[src/rtl/mac_feeder_pkg.sv]
// mac_feeder_pkg: shared types and constants for the mac_feeder slice.
//   state_t   : feeder FSM states (IDLE, RUN, DRAIN, DONE)
//   mac_res_t : one result FIFO entry {data, status, idx, last}
//   A_LSB/B_LSB/OPND_W : operand field positions inside the 64-bit SRAM word
//   IDX_W     : width of the stored pair index (upper bound on ADDR_W)
package mac_feeder_pkg;

  typedef enum logic [1:0] {
    IDLE  = 2'd0,
    RUN   = 2'd1,
    DRAIN = 2'd2,
    DONE  = 2'd3
  } state_t;

  localparam int IDX_W  = 8;
  localparam int OPND_W = 32;
  localparam int A_LSB  = 0;
  localparam int B_LSB  = 32;

  typedef struct packed {
    logic [31:0]      data;
    logic [7:0]       status;
    logic [IDX_W-1:0] idx;
    logic             last;
  } mac_res_t;

endpackage

[src/rtl/mac_res_fifo.sv]
// mac_res_fifo: synchronous FIFO of mac_res_t entries.
//   clk, rst_n   : clock, synchronous active-low reset (flushes the FIFO)
//   push, push_data : write request and entry; accepted when not full, or
//                  when full and a pop happens in the same cycle
//   pop          : read request; ignored when empty
//   valid, head  : head entry and its valid flag (head reads as zero when empty)
//   count        : current occupancy, used by the producer for credit checks
module mac_res_fifo
  import mac_feeder_pkg::*;
#(
  parameter int  DEPTH = 8,
  localparam int CNT_W = $clog2(DEPTH + 1)
) (
  input  logic             clk,
  input  logic             rst_n,
  input  logic             push,
  input  mac_res_t         push_data,
  input  logic             pop,
  output logic             valid,
  output mac_res_t         head,
  output logic [CNT_W-1:0] count
);

  localparam int               PTR_W    = (DEPTH > 1) ? $clog2(DEPTH) : 1;
  localparam logic [PTR_W-1:0] LAST_PTR = PTR_W'(DEPTH - 1);
  localparam logic [CNT_W-1:0] FULL     = CNT_W'(DEPTH);

  mac_res_t         mem [DEPTH];
  logic [PTR_W-1:0] wr_ptr;
  logic [PTR_W-1:0] rd_ptr;
  logic             do_push;
  logic             do_pop;

  // Pointers wrap explicitly so DEPTH need not be a power of two.
  function automatic logic [PTR_W-1:0] bump(input logic [PTR_W-1:0] p);
    return (p == LAST_PTR) ? '0 : p + PTR_W'(1);
  endfunction

  assign valid   = (count != '0);
  assign do_pop  = pop && valid;
  assign do_push = push && ((count != FULL) || do_pop);
  assign head    = valid ? mem[rd_ptr] : '0;

  always_ff @(posedge clk) begin
    if (!rst_n) begin
      wr_ptr <= '0;
      rd_ptr <= '0;
      count  <= '0;
    end else begin
      if (do_push) wr_ptr <= bump(wr_ptr);
      if (do_pop)  rd_ptr <= bump(rd_ptr);
      unique case ({do_push, do_pop})
        2'b10:   count <= count + CNT_W'(1);
        2'b01:   count <= count - CNT_W'(1);
        default: count <= count;
      endcase
    end
  end

  always_ff @(posedge clk) begin
    if (do_push) mem[wr_ptr] <= push_data;
  end

endmodule

[src/rtl/mac_feeder.sv]
// mac_feeder: job-driven operand streamer for the fixed-latency mac pipeline.
// Reads operand pairs from SRAM, issues them to mac, tags each result with
// its pair index and queues it in a backpressured result FIFO.
//   clk, rst_n            : clock, synchronous active-low reset
//   start, base_addr, len : job request (sampled only when idle)
//   busy, done            : job status; done pulses the cycle after the last pop
//   mem_ren, mem_addr, mem_rdata : operand SRAM read port (1-cycle read latency)
//   mac_en, mac_a, mac_b, mac_rnd : operands to mac
//   mac_out, mac_status   : mac result, MAC_LATENCY cycles after mac_en
//   res_valid, res_ready, res_data, res_status, res_idx, res_last : result stream
//   err_flags             : sticky OR of result status for the current job
// Build option: define MAC_FEEDER_ERR_EN to enable err_flags accumulation;
// otherwise err_flags is constant zero.
module mac_feeder
  import mac_feeder_pkg::*;
#(
  parameter int ADDR_W      = 8,
  parameter int MAC_LATENCY = 2,
  parameter int FIFO_DEPTH  = 8
) (
  input  logic              clk,
  input  logic              rst_n,
  input  logic              start,
  input  logic [ADDR_W-1:0] base_addr,
  input  logic [ADDR_W:0]   len,
  output logic              busy,
  output logic              done,
  output logic              mem_ren,
  output logic [ADDR_W-1:0] mem_addr,
  input  logic [63:0]       mem_rdata,
  output logic              mac_en,
  output logic [31:0]       mac_a,
  output logic [31:0]       mac_b,
  output logic [2:0]        mac_rnd,
  input  logic [31:0]       mac_out,
  input  logic [7:0]        mac_status,
  output logic              res_valid,
  input  logic              res_ready,
  output logic [31:0]       res_data,
  output logic [7:0]        res_status,
  output logic [ADDR_W-1:0] res_idx,
  output logic              res_last,
  output logic [7:0]        err_flags
);

  localparam int               CNT_W     = $clog2(FIFO_DEPTH + 1);
  localparam logic [CNT_W:0]   DEPTH_LIM = (CNT_W + 1)'(FIFO_DEPTH);
  localparam logic [ADDR_W:0]  LEN_ONE   = (ADDR_W + 1)'(1);

  if (FIFO_DEPTH < MAC_LATENCY + 3) begin : g_depth_check
    $error("mac_feeder: FIFO_DEPTH must be at least MAC_LATENCY+3");
  end
  if (MAC_LATENCY < 1) begin : g_lat_check
    $error("mac_feeder: MAC_LATENCY must be at least 1");
  end
  if (ADDR_W > IDX_W) begin : g_idx_check
    $error("mac_feeder: ADDR_W exceeds the stored index width");
  end

  state_t            state;
  state_t            state_nxt;
  logic [ADDR_W-1:0] base_r;
  logic [ADDR_W:0]   len_r;
  logic [ADDR_W:0]   len_last;
  logic [ADDR_W:0]   issue_cnt;
  logic [CNT_W-1:0]  inflight;
  logic [CNT_W-1:0]  fifo_count;
  logic              credit_ok;
  logic              start_acc;

  logic              rd_valid;
  logic [ADDR_W-1:0] rd_idx;
  logic [ADDR_W-1:0] mac_idx;
  logic              tag_v   [MAC_LATENCY];
  logic [ADDR_W-1:0] tag_idx [MAC_LATENCY];

  logic              fifo_push;
  logic              last_pop;
  mac_res_t          push_data;
  mac_res_t          head;

  assign start_acc = (state == IDLE) && start;
  assign len_last  = len_r - LEN_ONE;
  assign mem_addr  = base_r + issue_cnt[ADDR_W-1:0];
  assign mac_rnd   = '0;
  assign busy      = (state != IDLE);
  assign done      = (state == DONE);

  // Every issued read owns a FIFO slot from issue until its result is
  // written, so a push can never find the FIFO full without a pop.
  assign credit_ok = ({1'b0, fifo_count} + {1'b0, inflight}) < DEPTH_LIM;

  always_comb begin
    state_nxt = state;
    mem_ren   = 1'b0;
    unique case (state)
      IDLE: begin
        if (start) state_nxt = (len == '0) ? DONE : RUN;
      end
      RUN: begin
        if (credit_ok) begin
          mem_ren = 1'b1;
          if (issue_cnt == len_last) state_nxt = DRAIN;
        end
      end
      DRAIN: begin
        if (last_pop) state_nxt = DONE;
      end
      DONE: begin
        state_nxt = IDLE;
      end
      default: state_nxt = IDLE;
    endcase
  end

  always_ff @(posedge clk) begin
    if (!rst_n) begin
      state     <= IDLE;
      base_r    <= '0;
      len_r     <= '0;
      issue_cnt <= '0;
    end else begin
      state <= state_nxt;
      if (start_acc) begin
        base_r    <= base_addr;
        len_r     <= len;
        issue_cnt <= '0;
      end else if (mem_ren) begin
        issue_cnt <= issue_cnt + LEN_ONE;
      end
    end
  end

  always_ff @(posedge clk) begin
    if (!rst_n) begin
      inflight <= '0;
    end else begin
      unique case ({mem_ren, fifo_push})
        2'b10:   inflight <= inflight + CNT_W'(1);
        2'b01:   inflight <= inflight - CNT_W'(1);
        default: inflight <= inflight;
      endcase
    end
  end

  // Operand stage: read data arrives the cycle after mem_ren and is
  // registered onto mac_a/mac_b; operands hold through bubbles.
  always_ff @(posedge clk) begin
    if (!rst_n) begin
      rd_valid <= 1'b0;
      rd_idx   <= '0;
      mac_en   <= 1'b0;
      mac_a    <= '0;
      mac_b    <= '0;
      mac_idx  <= '0;
    end else begin
      rd_valid <= mem_ren;
      rd_idx   <= issue_cnt[ADDR_W-1:0];
      mac_en   <= rd_valid;
      if (rd_valid) begin
        mac_a   <= mem_rdata[A_LSB +: OPND_W];
        mac_b   <= mem_rdata[B_LSB +: OPND_W];
        mac_idx <= rd_idx;
      end
    end
  end

  // Tag pipeline starts one stage after mac_en so its tail lines up with
  // the cycle mac_out is valid.
  always_ff @(posedge clk) begin
    if (!rst_n) begin
      for (int unsigned i = 0; i < MAC_LATENCY; i++) begin
        tag_v[i]   <= 1'b0;
        tag_idx[i] <= '0;
      end
    end else begin
      tag_v[0]   <= mac_en;
      tag_idx[0] <= mac_idx;
      for (int unsigned i = 1; i < MAC_LATENCY; i++) begin
        tag_v[i]   <= tag_v[i-1];
        tag_idx[i] <= tag_idx[i-1];
      end
    end
  end

  assign fifo_push        = tag_v[MAC_LATENCY-1];
  assign push_data.data   = mac_out;
  assign push_data.status = mac_status;
  assign push_data.idx    = IDX_W'(tag_idx[MAC_LATENCY-1]);
  assign push_data.last   = ({1'b0, tag_idx[MAC_LATENCY-1]} == len_last);

  mac_res_fifo #(
    .DEPTH (FIFO_DEPTH)
  ) u_fifo (
    .clk       (clk),
    .rst_n     (rst_n),
    .push      (fifo_push),
    .push_data (push_data),
    .pop       (res_ready),
    .valid     (res_valid),
    .head      (head),
    .count     (fifo_count)
  );

  assign res_data   = head.data;
  assign res_status = head.status;
  assign res_idx    = head.idx[ADDR_W-1:0];
  assign res_last   = head.last;
  assign last_pop   = res_valid && res_ready && head.last;

`ifdef MAC_FEEDER_ERR_EN
  logic [7:0] err_r;

  always_ff @(posedge clk) begin
    if (!rst_n) begin
      err_r <= '0;
    end else if (start_acc) begin
      err_r <= '0;
    end else if (fifo_push) begin
      err_r <= err_r | mac_status;
    end
  end

  assign err_flags = err_r;
`else
  assign err_flags = '0;
`endif

endmodule

[config.mk]
export PLATFORM = asap7
export DESIGN_NAME = mac_feeder
export DESIGN_NICKNAME = d
export VERILOG_FILES = /design/src/rtl/mac_feeder_pkg.sv /design/src/rtl/mac_res_fifo.sv /design/src/rtl/mac_feeder.sv
export SDC_FILE = /design/constraint.sdc
export NUM_CORES = 1
export LEC_CHECK = 0
export ABC_CLOCK_PERIOD_IN_PS = 380
export BUFFER_PORTS_ARGS = -buffer_cell BUFx2_ASAP7_75t_R
export CAP_MARGIN = 20
export CORE_MARGIN = 2
export CORE_UTILIZATION = 55
export CORNER = BC
export DETAILED_ROUTE_END_ITERATION = 8
export HOLD_SLACK_MARGIN = 6.0
export PLACE_DENSITY = 0.85
export REMOVE_ABC_BUFFERS = 1
export SLEW_MARGIN = 10
export SYNTH_ARGS = -nofsm -noshare
export SYNTH_HDL_FRONTEND = slang
export SYNTH_SLANG_ARGS = --single-unit
[constraint.sdc]
# times in ps, capacitances in fF
create_clock -name clk -period 380 [get_ports clk]
set_input_delay 57 -clock clk [delete_from_list [all_inputs] [get_ports clk]]
set_output_delay 57 -clock clk [all_outputs]
set_load 2 [all_outputs]
==> impl_table.tex <==
\begin{tabular}{lr}
\hline
Metric & Value \\
\hline
\multicolumn{2}{l}{\textbf{Global route}} \\
Pin count of the biggest net entering global routing & 86 \\
Residual overflow from global routing & 0 \\
Total routing resource utilization after global routing & 0.1014 \\
Wire length of the first global-routing pass & $\sim$12 mm \\
Number of global-route vias before repair & 22580 \\
\multicolumn{2}{l}{\textbf{Die}} \\
Core area & 635.9 sq um \\
Initial core utilization & 0.5580 \\
Row Count & 93 \\
Area of the die & around 860 sq um \\
Io pins & 262 \\
Die width & 29.40 um \\
Height of the die & 29.40 um \\
\multicolumn{2}{l}{\textbf{Hold path}} \\
Worst hold path stage count & 3 \\
Kind of path behind the tightest hold check & primary input to register \\
Endpoint with the worst hold slack & base\_r[2]\$\_SDFFE\_PN0P\_ \\
Hold\_sp & base\_addr[2] \\
\multicolumn{2}{l}{\textbf{Placed design}} \\
Worst slack, placed & 55.06 ps \\
IO buf count & between 200 and 300 \\
Routability Congestion & 0.5867 \\
Detailed placer's ending HPWL & 4.922 mm \\
DP Cell Count & between 3000 and 4000 \\
Area of placed instances & 367.2 sq um \\
\multicolumn{2}{l}{\textbf{Setup path}} \\
Crit Reg-Reg Endpoint & u\_fifo.mem[3][48]\$\_DFFE\_PP\_ \\
Register-to-register setup slack & 70 ps \\
Kind of end point of the critical path & primary output \\
Worst reg-to-reg path cell count & 7 \\
Worst Setup Path Type & register to primary output \\
Required time at the worst-slack endpoint & approximately 320 ps \\
FF-to-FF Start & u\_fifo.count[2]\$\_SDFFE\_PN0P\_ \\
CP startpoint kind & register \\
Largest fanout on the critical path & 85 \\
Data arrival time of the critical path & approximately 360 ps \\
\multicolumn{2}{l}{\textbf{Yosys}} \\
Leading area contributor after synthesis & DFFHQNx1\_ASAP7\_75t\_R \\
Sequential cell area fraction in the yosys report & 0.4412 \\
Proportion of synthesized flip-flops having asynchronous set or reset & 0 \\
Gate count of the mapped netlist & 2804 \\
Warning count from the yosys run & 1 \\
Register bit total from synthesis & 537 \\
Synth top area share & 0.4412 \\
Distinct cells, synth & 42 \\
Post-synthesis cell area & 354.9 sq um \\
Primary flip-flop cell chosen by synthesis mapping & DFFHQNx1\_ASAP7\_75t\_R \\
Average footprint of a synthesized cell & around 0.13 sq um \\
Cells taking the most area after synthesis & DFFHQNx1\_ASAP7\_75t\_R (44\%), AO21x1\_ASAP7\_75t\_R (10\%), OA211x2\_ASAP7\_75t\_R (9.6\%), NOR2x1\_ASAP7\_75t\_R (5.6\%), NAND2x1\_ASAP7\_75t\_R (5.5\%) \\
\multicolumn{2}{l}{\textbf{Status}} \\
Violated checks & negative setup slack \\
Result of the run & finished with violations \\
\multicolumn{2}{l}{\textbf{Timing}} \\
Final Hold Violating Endpoints & 0 \\
Tmin final & 415.0 ps \\
Total setup violations reported at the end of the flow & 18 \\
Fmax & 2.410 GHz \\
Hold Slack & 10.68 ps \\
Unrepaired setup endpoints after global routing & yes \\
Final WS setup & -35.00 ps \\
Portion of the clock cycle consumed by the worst path in the final layout & 1.092 \\
Fin. max-slew vios & 0 \\
Worst-Margin Slew & 245.4 ps \\
Relative slew margins & 0.2330 \\
Setup TNS & -315.1 ps \\
Max Clock Skew & roughly 9.6 ps \\
\multicolumn{2}{l}{\textbf{Clock network}} \\
Clock root buffer & BUFx8\_ASAP7\_75t\_R \\
Largest buffer count on any clock path & 3 \\
Clock network latency to the later pin of the worst-skew pair & a little under 80 ps \\
H-tree depth & 1 \\
Clock tree sinks & 537 \\
TritonCTS clock tree & built \\
Clock-pin slew reported for the worst setup and hold paths after clock tree synthesis & between 15 and 20 ps \\
Cts bufs inserted & 27 \\
\multicolumn{2}{l}{\textbf{Route}} \\
Number of detailed-routing iterations run before antenna repair & 4 \\
Avg Vias per Cell & 7.637 \\
Via count of the routed design & about 25000 \\
Number of DRC violations after detailed-routing iteration 0 & 657 \\
DRC violation count after routing & 0 \\
Wire length per cell & 2.357 um \\
Number of nets still failing antenna checks after routing & 0 \\
Total Routed Length & 7.600 mm \\
\multicolumn{2}{l}{\textbf{Pwr}} \\
Leak Pwr & between 200 and 300 nW \\
Worst ir drop on vdd & 7180 uV \\
Overall Power & 6.457 mW \\
Net Sw Power & 1.947 mW \\
Internal power of the cells & roughly 4.5 mW \\
Flop pwr share & 0.390 \\
Combinational cell fraction of total power & 0.345 \\
Switch share & 0.3016 \\
Part of the power in the clock network & 0.265 \\
Cell Pwr Density & 16710 nW/um\^{}2 \\
\multicolumn{2}{l}{\textbf{Finish}} \\
Final cell count without fillers & approximately 3200 \\
End-of-flow core utilization & 0.6074 \\
Fraction of final layout cells with drive strength greater than 1 & 0.3556 \\
Area growth from synthesis to layout & 8.850\% \\
Final nets & roughly 3100 \\
Number of diodes added for antenna fixing & 0 \\
Final design instance area without fill & between 300 and 400 sq um \\
\multicolumn{2}{l}{\textbf{Flow run}} \\
Maxcap violations & 0 \\
\hline
\end{tabular}
==> sequential cells by signal (all words and copies together) (netlist names), named ones only <==
name           cells
rd_idx             8
mac_a             32
inflight           4
mac_b             32
tag_v              2
mac_en             1
rd_valid           1
mac_idx            8
tag_idx           16
state              2
u_fifo.wr_ptr      3
u_fifo.count       4
base_r             8
issue_cnt          9
u_fifo.rd_ptr      3
u_fifo.mem       392
len_r              9
==> logic make-up (layout without fill, tap and decap cells) <==
family / Yosys count / after routing / synth area share
fa+ha+maj: 10 / 10 / 0.005341
compound gates: 808 / 808 / 0.2302
buf+inv: 548 / 726 / 0.09063
xor+xnor: 38 / 38 / 0.01734
flops: 537 / 537 / 0.4412
other cells: 1 / 11 / 0.0001233
simple gates: 862 / 862 / 0.2151
==> cell usage in the layout (no fill, tap or decap), drive strengths merged, types with 6 or more instances in the layout <==
master and instances:
OA211 292, AO21 431, NOR2 232, INV 322, DFFHQN 537, OA21 43, OR2 72, AND2 182
OR3 62, TIELO 11, AND3 68, OR4 6, BUF 402, NAND2 223, XNOR2 27, XOR2 11
AOI21 27, AND4 9, FA 8
==> layout make-up <==
class | count | area [sq um]
tie cells | 11 | 0.4811
clock buffers | 39 | 12.01
multi-input cells | 1718 | 166.1
flip-flops and latches | 537 | 156.6
well taps | 233 | 6.794
fillers | 2951 | 249.7
clock inverters | 10 | 1.443
repair buffers | 363 | 28.99
inverters | 314 | 13.79
==> cells in the mapped netlist, types with 3 or more instances <==
cell type and number:
XNOR2x2_ASAP7_75t_R 25, OR4x1_ASAP7_75t_R 6, OR2x2_ASAP7_75t_R 72, OR5x1_ASAP7_75t_R 3, FAx1_ASAP7_75t_R 8, AO32x1_ASAP7_75t_R 3, AND4x1_ASAP7_75t_R 7, BUFx2_ASAP7_75t_R 193
NOR2x1_ASAP7_75t_R 229, BUFx6f_ASAP7_75t_R 12, OR3x1_ASAP7_75t_R 62, AOI21x1_ASAP7_75t_R 27, DFFHQNx1_ASAP7_75t_R 537, OA21x2_ASAP7_75t_R 43, INVx1_ASAP7_75t_R 313, AND3x1_ASAP7_75t_R 67
AO21x1_ASAP7_75t_R 423, OA211x2_ASAP7_75t_R 292, AO221x1_ASAP7_75t_R 3, BUFx3_ASAP7_75t_R 27, NAND2x1_ASAP7_75t_R 222, AND2x2_ASAP7_75t_R 181, AO21x2_ASAP7_75t_R 8, XOR2x2_ASAP7_75t_R 9
NOR3x1_ASAP7_75t_R 3, NOR2x2_ASAP7_75t_R 3, AO211x2_ASAP7_75t_R 3, OAI21x1_ASAP7_75t_R 3
==> layer usage <==
| metal | track usage | wire length, um | share of wire |
|---|---|---|---|
| M5 | 0.01720 | 185 | 0.024 |
| M6 | 0 | 0 | 0 |
| M4 | 0.04052 | 1185 | 0.16 |
| M3 | 0.2051 | 3604 | 0.47 |
| M7 | 0 | 0 | 0 |
| M2 | 0.2311 | 2624 | 0.35 |
==> power groups by stage <==
stage          clock (mW)  sequential [mW]  combinational, mW
2_1_floorplan           0             2.72               1.60
3_3_place_gp            0             2.59               2.15
3_5_place_dp            0             2.59               2.17
4_1_cts              1.71             2.52               2.19
5_1_grt              1.77             2.52               2.32
6_report             1.71             2.52               2.23
==> timing repair <==
action	4_1_cts	5_1_grt
setup buffers	1	5
endpoints found under the hold margin	216	3
gates resized for setup	4	10
setup endpoints to repair	2	24
hold buffers	58	3
pin swaps	0	14
cloned	0	1
==> how the worst max path moves through the flow <==
stage | startpoint | endpoint | slack [ps] | cells after the start
final | register | res_data[17] | -35 | 6
after global routing | issue_cnt[0]$_SDFFE_PP0P_ | mem_addr[7] | -26 | 12
after CTS | issue_cnt[1]$_SDFFE_PP0P_ | mem_addr[7] | -19 | 12
after detailed placement | base_r[0]$_SDFFE_PN0P_ | mem_addr[7] | 55 | 12
after global placement | base_r[0]$_SDFFE_PN0P_ | mem_addr[7] | 57 | 12
after floorplan | register | res_data[0] | -657 | 4
==> critical path: stages, from the launching register on <==
cell and delay (ps):
DFFHQNx3_ASAP7_75t_R 57, BUFx3_ASAP7_75t_R 20, BUFx12f_ASAP7_75t_R 17, OA211x2_ASAP7_75t_R 57
OR3x1_ASAP7_75t_R 21, OA211x2_ASAP7_75t_R 26, BUFx2_ASAP7_75t_R 17
No activity file was read; power rests on OpenSTA's default activity.
